File: src/rtl/sdf_stage_ctrl.sv
// sdf_stage_ctrl: radix-2 SDF stage sequencer; in_valid/in_last in, FIFO push/pop, mux selects, twiddle address, delayed out_valid, frame count and sticky err out
module sdf_stage_ctrl #(
  parameter int DEPTH    = 4,
  parameter int TW_DEPTH = 8,
  parameter int TW_STEP  = TW_DEPTH / DEPTH,
  parameter int MUL_LAT  = 1
) (
  input  logic                        clk,
  input  logic                        rst,
  input  logic                        in_valid,
  input  logic                        in_last,
  output logic                        in_ready,
  output logic                        push,
  output logic                        pop,
  output logic                        sel1,
  output logic                        sel2,
  output logic [$clog2(TW_DEPTH)-1:0] tw_addr,
  output logic                        out_valid,
  output logic                        frame_done,
  output logic [15:0]                 frame_cnt,
  output logic                        busy,
  output logic                        err
);
  localparam int IW = $clog2(DEPTH);
  localparam int AW = $clog2(TW_DEPTH);
  typedef enum logic [1:0] {PRIME, BFLY, FILL, FLUSH} state_t;
  state_t state_q, state_d;
  logic [IW-1:0] idx_q, idx_d;
  logic [MUL_LAT-1:0] pipe_q, pipe_d;
  logic [15:0] frame_cnt_q;
  logic err_q, err_d;
  logic flush, beat, last, out_pre;
  assign flush      = state_q == FLUSH;
  assign in_ready   = !flush;
  assign beat       = flush | in_valid;
  assign last       = idx_q == IW'(DEPTH - 1);
  assign push       = beat & !flush;
  assign out_pre    = beat & (state_q != PRIME);
  assign pop        = out_pre;
  assign sel1       = state_q == BFLY;
  assign sel2       = (state_q == PRIME) || (state_q == BFLY);
  assign tw_addr    = sel2 ? '0 : AW'(32'(idx_q) * 32'(TW_STEP));
  assign frame_done = beat & last & (state_q == BFLY);
  assign busy       = (state_q != PRIME) || (idx_q != '0);
  assign out_valid  = pipe_q[MUL_LAT-1];
  assign frame_cnt  = frame_cnt_q;
  assign err        = err_q;
  always_comb begin
    idx_d   = beat ? idx_q + IW'(1) : idx_q;
    err_d   = err_q | (beat & in_last & !frame_done);
    pipe_d  = MUL_LAT'({pipe_q, out_pre});
    state_d = !(beat & last)   ? state_q :
              state_q == PRIME ? BFLY :
              state_q == BFLY  ? (in_last ? FLUSH : FILL) :
              state_q == FILL  ? BFLY : PRIME;
  end
  always_ff @(posedge clk) begin
    if (rst) begin
      state_q     <= PRIME;
      idx_q       <= '0;
      pipe_q      <= '0;
      frame_cnt_q <= '0;
      err_q       <= 1'b0;
    end else begin
      state_q     <= state_d;
      idx_q       <= idx_d;
      pipe_q      <= pipe_d;
      frame_cnt_q <= frame_cnt_q + 16'(frame_done);
      err_q       <= err_d;
    end
  end
endmodule

File: config.mk
export PLATFORM = ihp-sg13g2
export DESIGN_NAME = sdf_stage_ctrl
export DESIGN_NICKNAME = d
export VERILOG_FILES = /design/src/rtl/sdf_stage_ctrl.sv
export SDC_FILE = /design/constraint.sdc
export NUM_CORES = 1
export LEC_CHECK = 0
export BUFFER_PORTS_ARGS = -buffer_cell sg13g2_buf_2
export CORE_ASPECT_RATIO = 0.9
export CORE_MARGIN = 20
export CORE_UTILIZATION = 40
export CTS_CLUSTER_SIZE = 4
export DETAILED_ROUTE_END_ITERATION = 8
export HOLD_SLACK_MARGIN = 0.06
export PLACE_DENSITY = 0.69
export SLEW_MARGIN = 20
export SYNTH_ARGS = -nofsm -noshare
export SYNTH_HDL_FRONTEND = slang
export SYNTH_SLANG_ARGS = --single-unit
File: constraint.sdc
create_clock -name clk -period 2.95 [get_ports clk]
set_input_delay 0.1475 -clock clk [delete_from_list [all_inputs] [get_ports clk]]
set_output_delay 0.1475 -clock clk [all_outputs]
set_load 0.03 [all_outputs]
==> results.md, run 1 <==
## Outcome
- finished, final reports clean — outcome

## Timing
- 53.90% — share of the cycle needed by the critical path after routing
- 628.9 MHz — Fmax achieved
- 82.95% — Slew HR
- 0 — pins over their fanout limit
- 427.6 ps — slew of the pin with the lowest slew margin
- 1590 ps — post-layout min period
- 0 — final count of hold timing violations
- no — RSZ-0062 raised after global routing
- 4.825 ps — Post-Route Skew
- 0 — Setup violations, final
- 1360 ps — post-route worst setup slack
- 0 ps — Sum Neg Setup Slack
- 0 — total count of max-transition violations in the final report

## Drt
- 4 — Pre-Repair DR Iteration Count
- 0 — final antenna-violating net count
- 119 um — Metal4 layer wire length in the routed design
- 5.602 — via density per instance
- Metal4 — highest metal used
- 4136 um — Total Wirelength
- 2177 um — Metal2 Wirelength
- 1839 um — sum of Metal3 wire segment lengths after detailed routing
- 0 — residual DRC count
- 22.24 um — final routed wire length divided by cell count
- 1042 — via count
- 75 — initial detailed-routing violation count

## Synth
- 131 — number of standard cells after synthesis
- sg13g2_dfrbpq_1 — Post-synth top flop
- 1 — Yosys warnings
- 49.58% — fraction of the yosys area taken by sequential cells
- 2174 um^2 — post-synthesis instance area
- 29 — library cells used by synthesis
- 22 — FF+latch count, synth
- 16.59 um^2 — Mapped Avg Cell Area

## Clock tree
- 0 — post_cts resized
- 2 — number of H-tree levels
- 2 — number of buffers on the longest clock path
- 22 — clock sink count
- 50 ps — clk slew on worst S/H paths
- 0 — number of setup buffers added after CTS
- 5 — total CTS buffers
- sg13g2_buf_4 — clock root buffer
- built — TritonCTS clock tree
- 190 ps — Worst-Skew Late Latency
- 0 — number of buffers inserted by hold repair at cts

## Min path
- in2reg — path class of the lowest-slack min-delay path
- in_last — beginning of the worst hold path

## Setup path
- 1360 ps — r2r setup slk
- 3010 ps — data required time at the worst endpoint
- frame_cnt[13]$_SDFF_PP0_ — end point of the critical path
- register — kind of start point of the critical path
- 8 — CP max FO
- 5 — cells on worst reg2reg path
- 1650 ps — Crit path arrival time
- 410 ps — CP max stage delay
- frame_cnt[13]$_SDFF_PP0_ — endpoint of the worst-slack reg-to-reg timing path
- simple AND/OR/NAND/NOR gates — family of cells with the greatest summed delay on the critical path
- state_q[0]$_SDFFE_PP0P_ — startpoint of the worst setup timing path
- 5 — total number of cells along the worst setup path
- sg13g2_nand4_1 — master of the slowest instance on the critical path
- and4_1, nand4_1, buf_1, or4_1, a21oi_1 — CP Cell Sequence
- register — kind of end point of the critical path
- state_q[0]$_SDFFE_PP0P_ — reg-to-reg startpoint
- reg2reg — path type of the worst setup path
- 1 — Bufs and invs on worst path

## Placed design
- 1396 ps — worst setup timing slack at the placement stage
- 0.4964 — routability cong.
- 2549 um^2 — Placed Instance Area
- 30 — count of input and output buffers
- 3262 um — Detailed Place HPWL

## Global route
- 6465 um — global-route wire length before repair
- 0 — initial antenna violation count
- 0 — total congestion overflow
- 9 — largest net degree at the start of global routing
- 1034 — number of global-route vias before repair
- 4.530% — total routing usage reported by global routing

## Die
- 32 — number of placed I/O pins
- 4966 um^2 — Floorplan Core Area
- 17 — placement row count
- 12940 um^2 — floorplan die area
- 117.7 um — die width
- 43.77% — Starting Density
- 109.9 um — vertical die dimension
- 0 — tap cells

## Cells and area
- sg13g2_buf_2 — most common cell after layout, fill and taps aside
- 2633 um^2 — total non-filler cell area in the finished layout
- 0 — ANT cells
- 298 — Fillers
- 20.43% — ratio of cells with drive above 1 in the final layout
- 21.12% — layout overhead on the synthesized area
- sg13g2_buf_2, sg13g2_dfrbpq_1, sg13g2_tiehi — highest-count cells in the layout ignoring fill and taps
- 190 — Layout Nets

## Pwr
- 153.8 nW — cell leakage power
- 215.1 nW/um^2 — Pwr Density
- 0.002558 V — Max IR drop VDD

## Job
- 0 — maximum capacitance violations

registers in the layout (all words and copies together), names as in the netlist:
signal and flops:
frame_cnt 16, err 1, idx_q 2, state_q 2
out_valid 1
cells in the mapped netlist, types with 3 or more instances:
| master | number | area [um^2] |
|---|---|---|
| sg13g2_o21ai_1 | 10 | 90.72 |
| sg13g2_dfrbpq_1 | 22 | 1078 |
| sg13g2_nor2b_1 | 3 | 27.22 |
| sg13g2_buf_1 | 4 | 29.03 |
| sg13g2_and2_1 | 4 | 36.29 |
| sg13g2_and4_1 | 4 | 58.06 |
| sg13g2_xor2_1 | 3 | 43.55 |
| sg13g2_a21oi_1 | 13 | 117.9 |
| sg13g2_nand3_1 | 4 | 36.29 |
| sg13g2_xnor2_1 | 4 | 58.06 |
| sg13g2_nand2_1 | 10 | 72.58 |
| sg13g2_nand4_1 | 7 | 76.20 |
| sg13g2_or3_1 | 5 | 63.50 |
| sg13g2_mux2_1 | 3 | 54.43 |
| sg13g2_nor2_1 | 13 | 94.35 |
| sg13g2_inv_1 | 6 | 32.66 |
per-stage QoR:
step	hold slack, ps	std cells	utilization, %	power [mW]
CTS	148.8	186	53.01	0.5691
detailed placement	291.3	179	51.33	0.4385
global route	147.4	186	53.01	0.5829
finish	147.7	186	53.01	0.5664
floorplan	259.0	152	-	0.4304
global placement	282.4	179	51.33	0.4380
how the worst min path moves through the flow:
stage / endpoint / slack [ps] / cells past startpoint
after global routing: err$_SDFF_PP0_ / 150 / 3
after detailed placement: err$_SDFF_PP0_ / 290 / 2
after CTS: err$_SDFF_PP0_ / 150 / 3
after floorplan: err$_SDFF_PP0_ / 260 / 2
final: err$_SDFF_PP0_ / 150 / 3
after global placement: err$_SDFF_PP0_ / 280 / 2
cell type report:
| cell class | count | area (um^2) | area share (%) |
|---|---|---|---|
| clock buffers | 5 | 72.58 | 2.757 |
| flip-flops and latches | 22 | 1078 | 40.94 |
| multi-input cells | 92 | 952.6 | 36.18 |
| repair buffers | 35 | 308.4 | 11.72 |
| inverters | 7 | 43.55 | 1.654 |
| clock inverters | 2 | 10.89 | 0.4135 |
| tie cells | 23 | 166.9 | 6.340 |
kinds of logic after synthesis:
logic type      after synthesis  synth area share [%]
compound gates               24                 10.18
xor+xnor                      7                 4.674
buf+inv                      15                 5.927
flops                        22                 49.58
mux                           3                 2.504
other cells                   2                0.6678
simple gates                 58                 26.46
metal layers:
layer   global-route usage (%)  vias up
Metal2                   11.60      458
Metal4                       0        0
Metal5                       0        -
Metal3                   7.080       28
Metal1                       -      556
where the power goes:
group	internal, mW	switching, mW	total [mW]
clock network	0.0646	0.0681	0.133
logic	0.00770	0.0164	0.0241
registers	0.407	0.00295	0.410
total	0.479	0.0874	0.566
tightest hold or removal path, delay by kind of cell:
| kind | cells | cell delay [ps] |
|---|---|---|
| buffers and inverters | 1 | 60 |
| AOI/OAI and AO/OA | 1 | 60 |
| and+or+nand+nor | 1 | 40 |
(Power assumes the default switching activity.)
==> inputs of run 2 (changes only) <==
==> constraint.sdc (replaced) <==
create_clock -name clk -period 1.7 [get_ports clk]
set_input_delay 0.085 -clock clk [delete_from_list [all_inputs] [get_ports clk]]
set_output_delay 0.085 -clock clk [all_outputs]
set_load 0.03 [all_outputs]
==> run 2 against run 1 <==
- core utilization grew 0.15 points
- register-to-register slack lost 1100 ps
- design area grew 0.28%
- critical endpoint is now frame_cnt[7]$_SDFF_PP0_
- clock-buffer cell count is the same
- routed wire length shrank 1.9%
- critical path depth is the same
- highest routed layer unchanged
- final cell count grew 0.54%
==> results.md, run 2 (synthesized netlist as in run 1, its figures left out) <==
## Cells and area
- 53.16% — utilization after layout
- sg13g2_buf_2 — most common cell after layout, fill and taps aside
- 21.45% — layout overhead on the synthesized area
- sg13g2_buf_2, sg13g2_dfrbpq_1, sg13g2_tiehi — highest-count cells in the layout ignoring fill and taps
- 191 — Layout Nets
- 20.32% — ratio of cells with drive above 1 in the final layout
- 16 — flip-flop count of the largest register after layout
- 0 — ANT cells

## Setup path
- 300 ps — r2r setup slk
- sg13g2_nand4_1 — master of the slowest instance on the critical path
- and4_1, nand4_1, buf_1, or3_1, a21oi_1 — CP Cell Sequence
- 340 ps — CP max stage delay
- register — kind of start point of the critical path
- register — kind of end point of the critical path
- 1 — Bufs and invs on worst path
- 5 — cells on worst reg2reg path
- state_q[0]$_SDFFE_PP0P_ — reg-to-reg startpoint
- 1770 ps — data required time at the worst endpoint
- 1470 ps — Crit path arrival time
- simple AND/OR/NAND/NOR gates — family of cells with the greatest summed delay on the critical path
- frame_cnt[7]$_SDFF_PP0_ — endpoint of the worst-slack reg-to-reg timing path
- 8 — CP max FO
- reg2reg — path type of the worst setup path

## Timing
- 0 — Setup violations, final
- 0 — total count of max-transition violations in the final report
- 82.45% — share of the cycle needed by the critical path after routing
- 2.295 ps — Post-Route Skew
- 0 — pins over their fanout limit
- 713.4 MHz — Fmax achieved
- 336.8 ps — slew of the pin with the lowest slew margin
- 93.08 ps — worst hold slack across all endpoints
- 1402 ps — post-layout min period
- no — RSZ-0062 raised after global routing
- 0 — final count of hold timing violations
- 0 ps — Sum Neg Setup Slack
- 86.57% — Slew HR

## Global route
- 6631 um — global-route wire length before repair
- 0 — initial antenna violation count
- 11.20% — Metal2 Usage GRT
- 7.934% — Metal3 usage in global routing
- 0% — Metal4 Usage GRT
- 0 — total congestion overflow
- Metal2 — peak-usage layer in the global routing report
- 1077 — number of global-route vias before repair
- 4.687% — total routing usage reported by global routing
- 9 — largest net degree at the start of global routing

## Placed design
- 30 — count of input and output buffers
- 3133 um — Detailed Place HPWL
- 0.4922 — routability cong.

## Die
- 43.77% — Starting Density
- 0 — tap cells
- 109.9 um — vertical die dimension
- 117.7 um — die width
- 12940 um^2 — floorplan die area
- 17 — placement row count
- 32 — number of placed I/O pins
- 4966 um^2 — Floorplan Core Area

## Clock tree
- 22 — clock sink count
- built — TritonCTS clock tree
- 0 — number of setup buffers added after CTS
- 200 ps — Worst-Skew Late Latency
- 0 — post_cts resized
- 2 — number of H-tree levels
- 2 — number of buffers on the longest clock path
- 5 — total CTS buffers
- 40 ps — clk slew on worst S/H paths
- 0 — number of buffers inserted by hold repair at cts
- sg13g2_buf_4 — clock root buffer

## Drt
- 0 — residual DRC count
- 4056 um — Total Wirelength
- 42 — initial detailed-routing violation count
- 0 — final antenna-violating net count
- 1032 — via count
- 5.519 — via density per instance
- 4 — Pre-Repair DR Iteration Count
- 21.69 um — final routed wire length divided by cell count

## Min path
- 3 — number of cells on the worst hold path
- err$_SDFF_PP0_ — hold-critical path endpoint
- in2reg — path class of the lowest-slack min-delay path
- in_last — beginning of the worst hold path

## Pwr
- 0.8311 mW — Internal Dissipation
- 72.4% — sequential power share
- 15.40% — Switching Share
- 0.1513 mW — P_sw
- 152.3 nW — cell leakage power
- 23.4% — clock share of power
- 4.2% — combinational fraction of design power
- 372.2 nW/um^2 — Pwr Density
- 0.002567 V — Max IR drop VDD

## Outcome
- finished, final reports clean — outcome

## Job
- 0 — maximum capacitance violations

## run 2: worst max-delay path by stage
stage | startpoint | end | slack, ps | cells after the start
after global routing | state_q[0]$_SDFFE_PP0P_ | frame_cnt[9]$_SDFF_PP0_ | 160 | 5
after floorplan | frame_cnt[4]$_SDFF_PP0_ | frame_cnt[15]$_SDFF_PP0_ | 530 | 5
after detailed placement | state_q[0]$_SDFFE_PP0P_ | frame_cnt[7]$_SDFF_PP0_ | 300 | 5
after global placement | state_q[0]$_SDFFE_PP0P_ | frame_cnt[7]$_SDFF_PP0_ | 360 | 5
final | state_q[0]$_SDFFE_PP0P_ | frame_cnt[7]$_SDFF_PP0_ | 300 | 5
after CTS | state_q[0]$_SDFFE_PP0P_ | frame_cnt[7]$_SDFF_PP0_ | 290 | 5
## run 2: area by class of cell
type | count | area [um^2]
inverters | 7 | 43.55
clock inverters | 2 | 10.89
repair buffers | 36 | 315.7
flip-flops and latches | 22 | 1078
clock buffers | 5 | 72.58
tie cells | 23 | 166.9
multi-input cells | 92 | 952.6
fillers | 302 | 2326
## run 2: layer usage
| layer | up-vias | part of all wire, % | wire, um |
|---|---|---|---|
| Metal3 | 19 | 46 | 1879 |
| Metal2 | 455 | 51 | 2073 |
| Metal1 | 558 | - | - |
| Metal4 | 0 | 2.5 | 102 |
| Metal5 | - | 0 | 0 |
## run 2: worst min-delay path, cell delays in order
cell and delay, ps:
sg13g2_buf_2 60, sg13g2_nand3_1 40, sg13g2_a21oi_1 60
## run 2: stage by stage
stage	setup slack (ps)	total power [mW]	cells	instance area, um^2
global placement	364.1	0.7603	180	2556
finish	298.3	0.9826	187	2640
global route	163.7	1.017	187	2640
floorplan	529.7	0.7469	152	2326
CTS	286.4	0.9916	187	2640
detailed placement	303.0	0.7607	180	2556
## run 2: power by group through the flow
stage	Clock [mW]	Sequential [mW]	Combinational [mW]
floorplan	0	0.720	0.0266
global placement	0	0.720	0.0407
detailed placement	0	0.720	0.0409
CTS	0.240	0.710	0.0411
global route	0.260	0.711	0.0469
finish	0.230	0.711	0.0416
==> inputs of run 3 (changes only) <==
--- a/config.mk
+++ b/config.mk
@@ -12,7 +12,7 @@
 export CTS_CLUSTER_SIZE = 4
 export DETAILED_ROUTE_END_ITERATION = 8
 export HOLD_SLACK_MARGIN = 0.06
-export PLACE_DENSITY = 0.69
+export PLACE_DENSITY = 0.71
 export SLEW_MARGIN = 20
 export SYNTH_ARGS = -nofsm -noshare
 export SYNTH_HDL_FRONTEND = slang
==> constraint.sdc (replaced) <==
create_clock -name clk -period 1.25 [get_ports clk]
set_input_delay 0.0625 -clock clk [delete_from_list [all_inputs] [get_ports clk]]
set_output_delay 0.0625 -clock clk [all_outputs]
set_load 0.03 [all_outputs]
==> run 3 against run 2 <==
- combinational power rose by 57%
- clock-buffer cell count did not move
- global-route usage fell by 0.42 points
- sequential share of layout area fell by 1.3 points
- via count rose by 0.78%
- clock power rose by 33%
- largest power group unchanged
- highest routed layer unchanged
==> results.md, run 3 (synthesized netlist as in run 1, its figures left out) <==
## Global route
- 9 — largest net degree at the start of global routing
- 0 — total congestion overflow
- 11.45% — Metal2 Usage GRT
- 6.253% — Metal3 usage in global routing
- 1020 — number of global-route vias before repair
- 0 — initial antenna violation count
- 4.263% — total routing usage reported by global routing
- Metal2 — peak-usage layer in the global routing report
- 6141 um — global-route wire length before repair
- 0% — Metal4 Usage GRT

## Die
- 117.7 um — die width
- 32 — number of placed I/O pins
- 0 — tap cells
- 4966 um^2 — Floorplan Core Area
- 43.77% — Starting Density
- 12940 um^2 — floorplan die area
- 17 — placement row count
- 109.9 um — vertical die dimension

## Pwr
- 23.0% — clock share of power
- 1.135 mW — Internal Dissipation
- 152.7 nW — cell leakage power
- 0.2018 mW — P_sw
- 0.002469 V — Max IR drop VDD
- 490.8 nW/um^2 — Pwr Density
- 1.337 mW — sum of internal, switching and leakage power
- 72.1% — sequential power share
- 15.10% — Switching Share
- 4.9% — combinational fraction of design power

## Setup path
- 8 — CP max FO
- 1210 ps — Crit path arrival time
- 1310 ps — data required time at the worst endpoint
- register — kind of end point of the critical path
- reg2reg — path type of the worst setup path
- register — kind of start point of the critical path

## Clock tree
- 5 — total CTS buffers
- 0 — post_cts resized
- 190 ps — Worst-Skew Late Latency
- built — TritonCTS clock tree
- 22 — clock sink count
- 40 ps — clk slew on worst S/H paths
- sg13g2_buf_4 — clock root buffer
- 2 — number of H-tree levels
- 2 — number of buffers on the longest clock path

## Timing
- 0 — total count of max-transition violations in the final report
- 0 — final count of hold timing violations
- 1150 ps — post-layout min period
- 0 — pins over their fanout limit
- 869.5 MHz — Fmax achieved
- 0 ps — Sum Neg Setup Slack
- 148.3 ps — slew of the pin with the lowest slew margin
- 92.00% — share of the cycle needed by the critical path after routing
- 3.165 ps — Post-Route Skew
- no — RSZ-0062 raised after global routing
- 94.09% — Slew HR
- 0 — Setup violations, final

## Cells and area
- 283 — Fillers
- 25.29% — layout overhead on the synthesized area
- 952.6 um^2 — multi-input logic area
- 16 — flip-flop count of the largest register after layout
- sg13g2_buf_2 — most common cell after layout, fill and taps aside
- 196 — non-filler instance count after layout
- 200 — Layout Nets
- 1078 um^2 — storage element area
- 19.39% — ratio of cells with drive above 1 in the final layout
- 54.84% — utilization after layout
- 0 — ANT cells
- sg13g2_buf_2, sg13g2_dfrbpq_1, sg13g2_tiehi — highest-count cells in the layout ignoring fill and taps

## Drt
- 0 — final antenna-violating net count
- 20.11 um — final routed wire length divided by cell count
- 0 — residual DRC count
- 1040 — via count
- 44 — initial detailed-routing violation count
- 4 — Pre-Repair DR Iteration Count
- 3941 um — Total Wirelength
- 5.306 — via density per instance

## Placed design
- 185 — # placed instances
- 30 — count of input and output buffers
- 3100 um — Detailed Place HPWL
- 0.4767 — routability cong.

## Job
- 0 — maximum capacitance violations

## Outcome
- finished, final reports clean — outcome

## Min path
- in2reg — path class of the lowest-slack min-delay path

==> run 3: cell types whose count changed in the layout (fill, tap and decap cells not counted) <==
| cell | before | now |
|---|---|---|
| sg13g2_buf_1 | 6 | 13 |
| sg13g2_dlygate4sd3_1 | 0 | 2 |
==> run 3: power groups by stage <==
stage	Combinational (mW)	Sequential (mW)	Clock (mW)
global placement	0.0594	0.976	0
floorplan	0.0362	0.980	0
CTS	0.0643	0.964	0.321
global route	0.0735	0.963	0.342
finish	0.0653	0.964	0.307
detailed placement	0.0598	0.976	0
==> run 3: cell type report <==
cell class | count | area share (%)
sequential | 22 | 39.57
multi-input combinational | 92 | 34.98
timing repair buffer | 45 | 14.66
tie | 23 | 6.129
clock buffer | 5 | 2.665
inverter | 7 | 1.599
clock inverter | 2 | 0.3997
==> run 3: path summary, 6_finish.rpt <==
check | slack, ps | start | cells after the start | end
max | 100 | frame_cnt[0]$_SDFF_PP0_ | 6 | frame_cnt[10]$_SDFF_PP0_
min | 140 | in_valid | 3 | state_q[0]$_SDFFE_PP0P_
max reg2reg | 100 | frame_cnt[0]$_SDFF_PP0_ | 6 | frame_cnt[10]$_SDFF_PP0_
min reg2reg | 300 | err$_SDFF_PP0_ | 2 | err$_SDFF_PP0_
==> run 3: worst max-delay path, cell delays in order, from the launching register on <==
cell,delay (ps)
sg13g2_dfrbpq_1,230
sg13g2_and3_2,170
sg13g2_nand4_1,140
sg13g2_buf_1,110
sg13g2_buf_1,130
sg13g2_or3_1,170
sg13g2_a21oi_1,70
==> run 3: timing repair <==
action                                  4_1_cts  5_1_grt
setup buffers                                 0        2
endpoints found under the setup margin        0        4
hold buffers                                  2        0
endpoints found under the hold margin         3        0
==> run 3: metal layers <==
metal	share of wire (%)	wire [um]
Metal3	39	1549
Metal4	3.2	128
Metal5	0	0
Metal2	57	2263
==> run 3: per-stage QoR <==
stage               area [um^2]  setup WS (ps)  hold slack [ps]
floorplan                  2326          79.73            174.0
global placement           2593          109.9            239.6
detailed placement         2593          69.45            247.1
CTS                        2709          47.75            130.0
global route               2723          29.56            153.4
finish                     2723          99.97            138.8
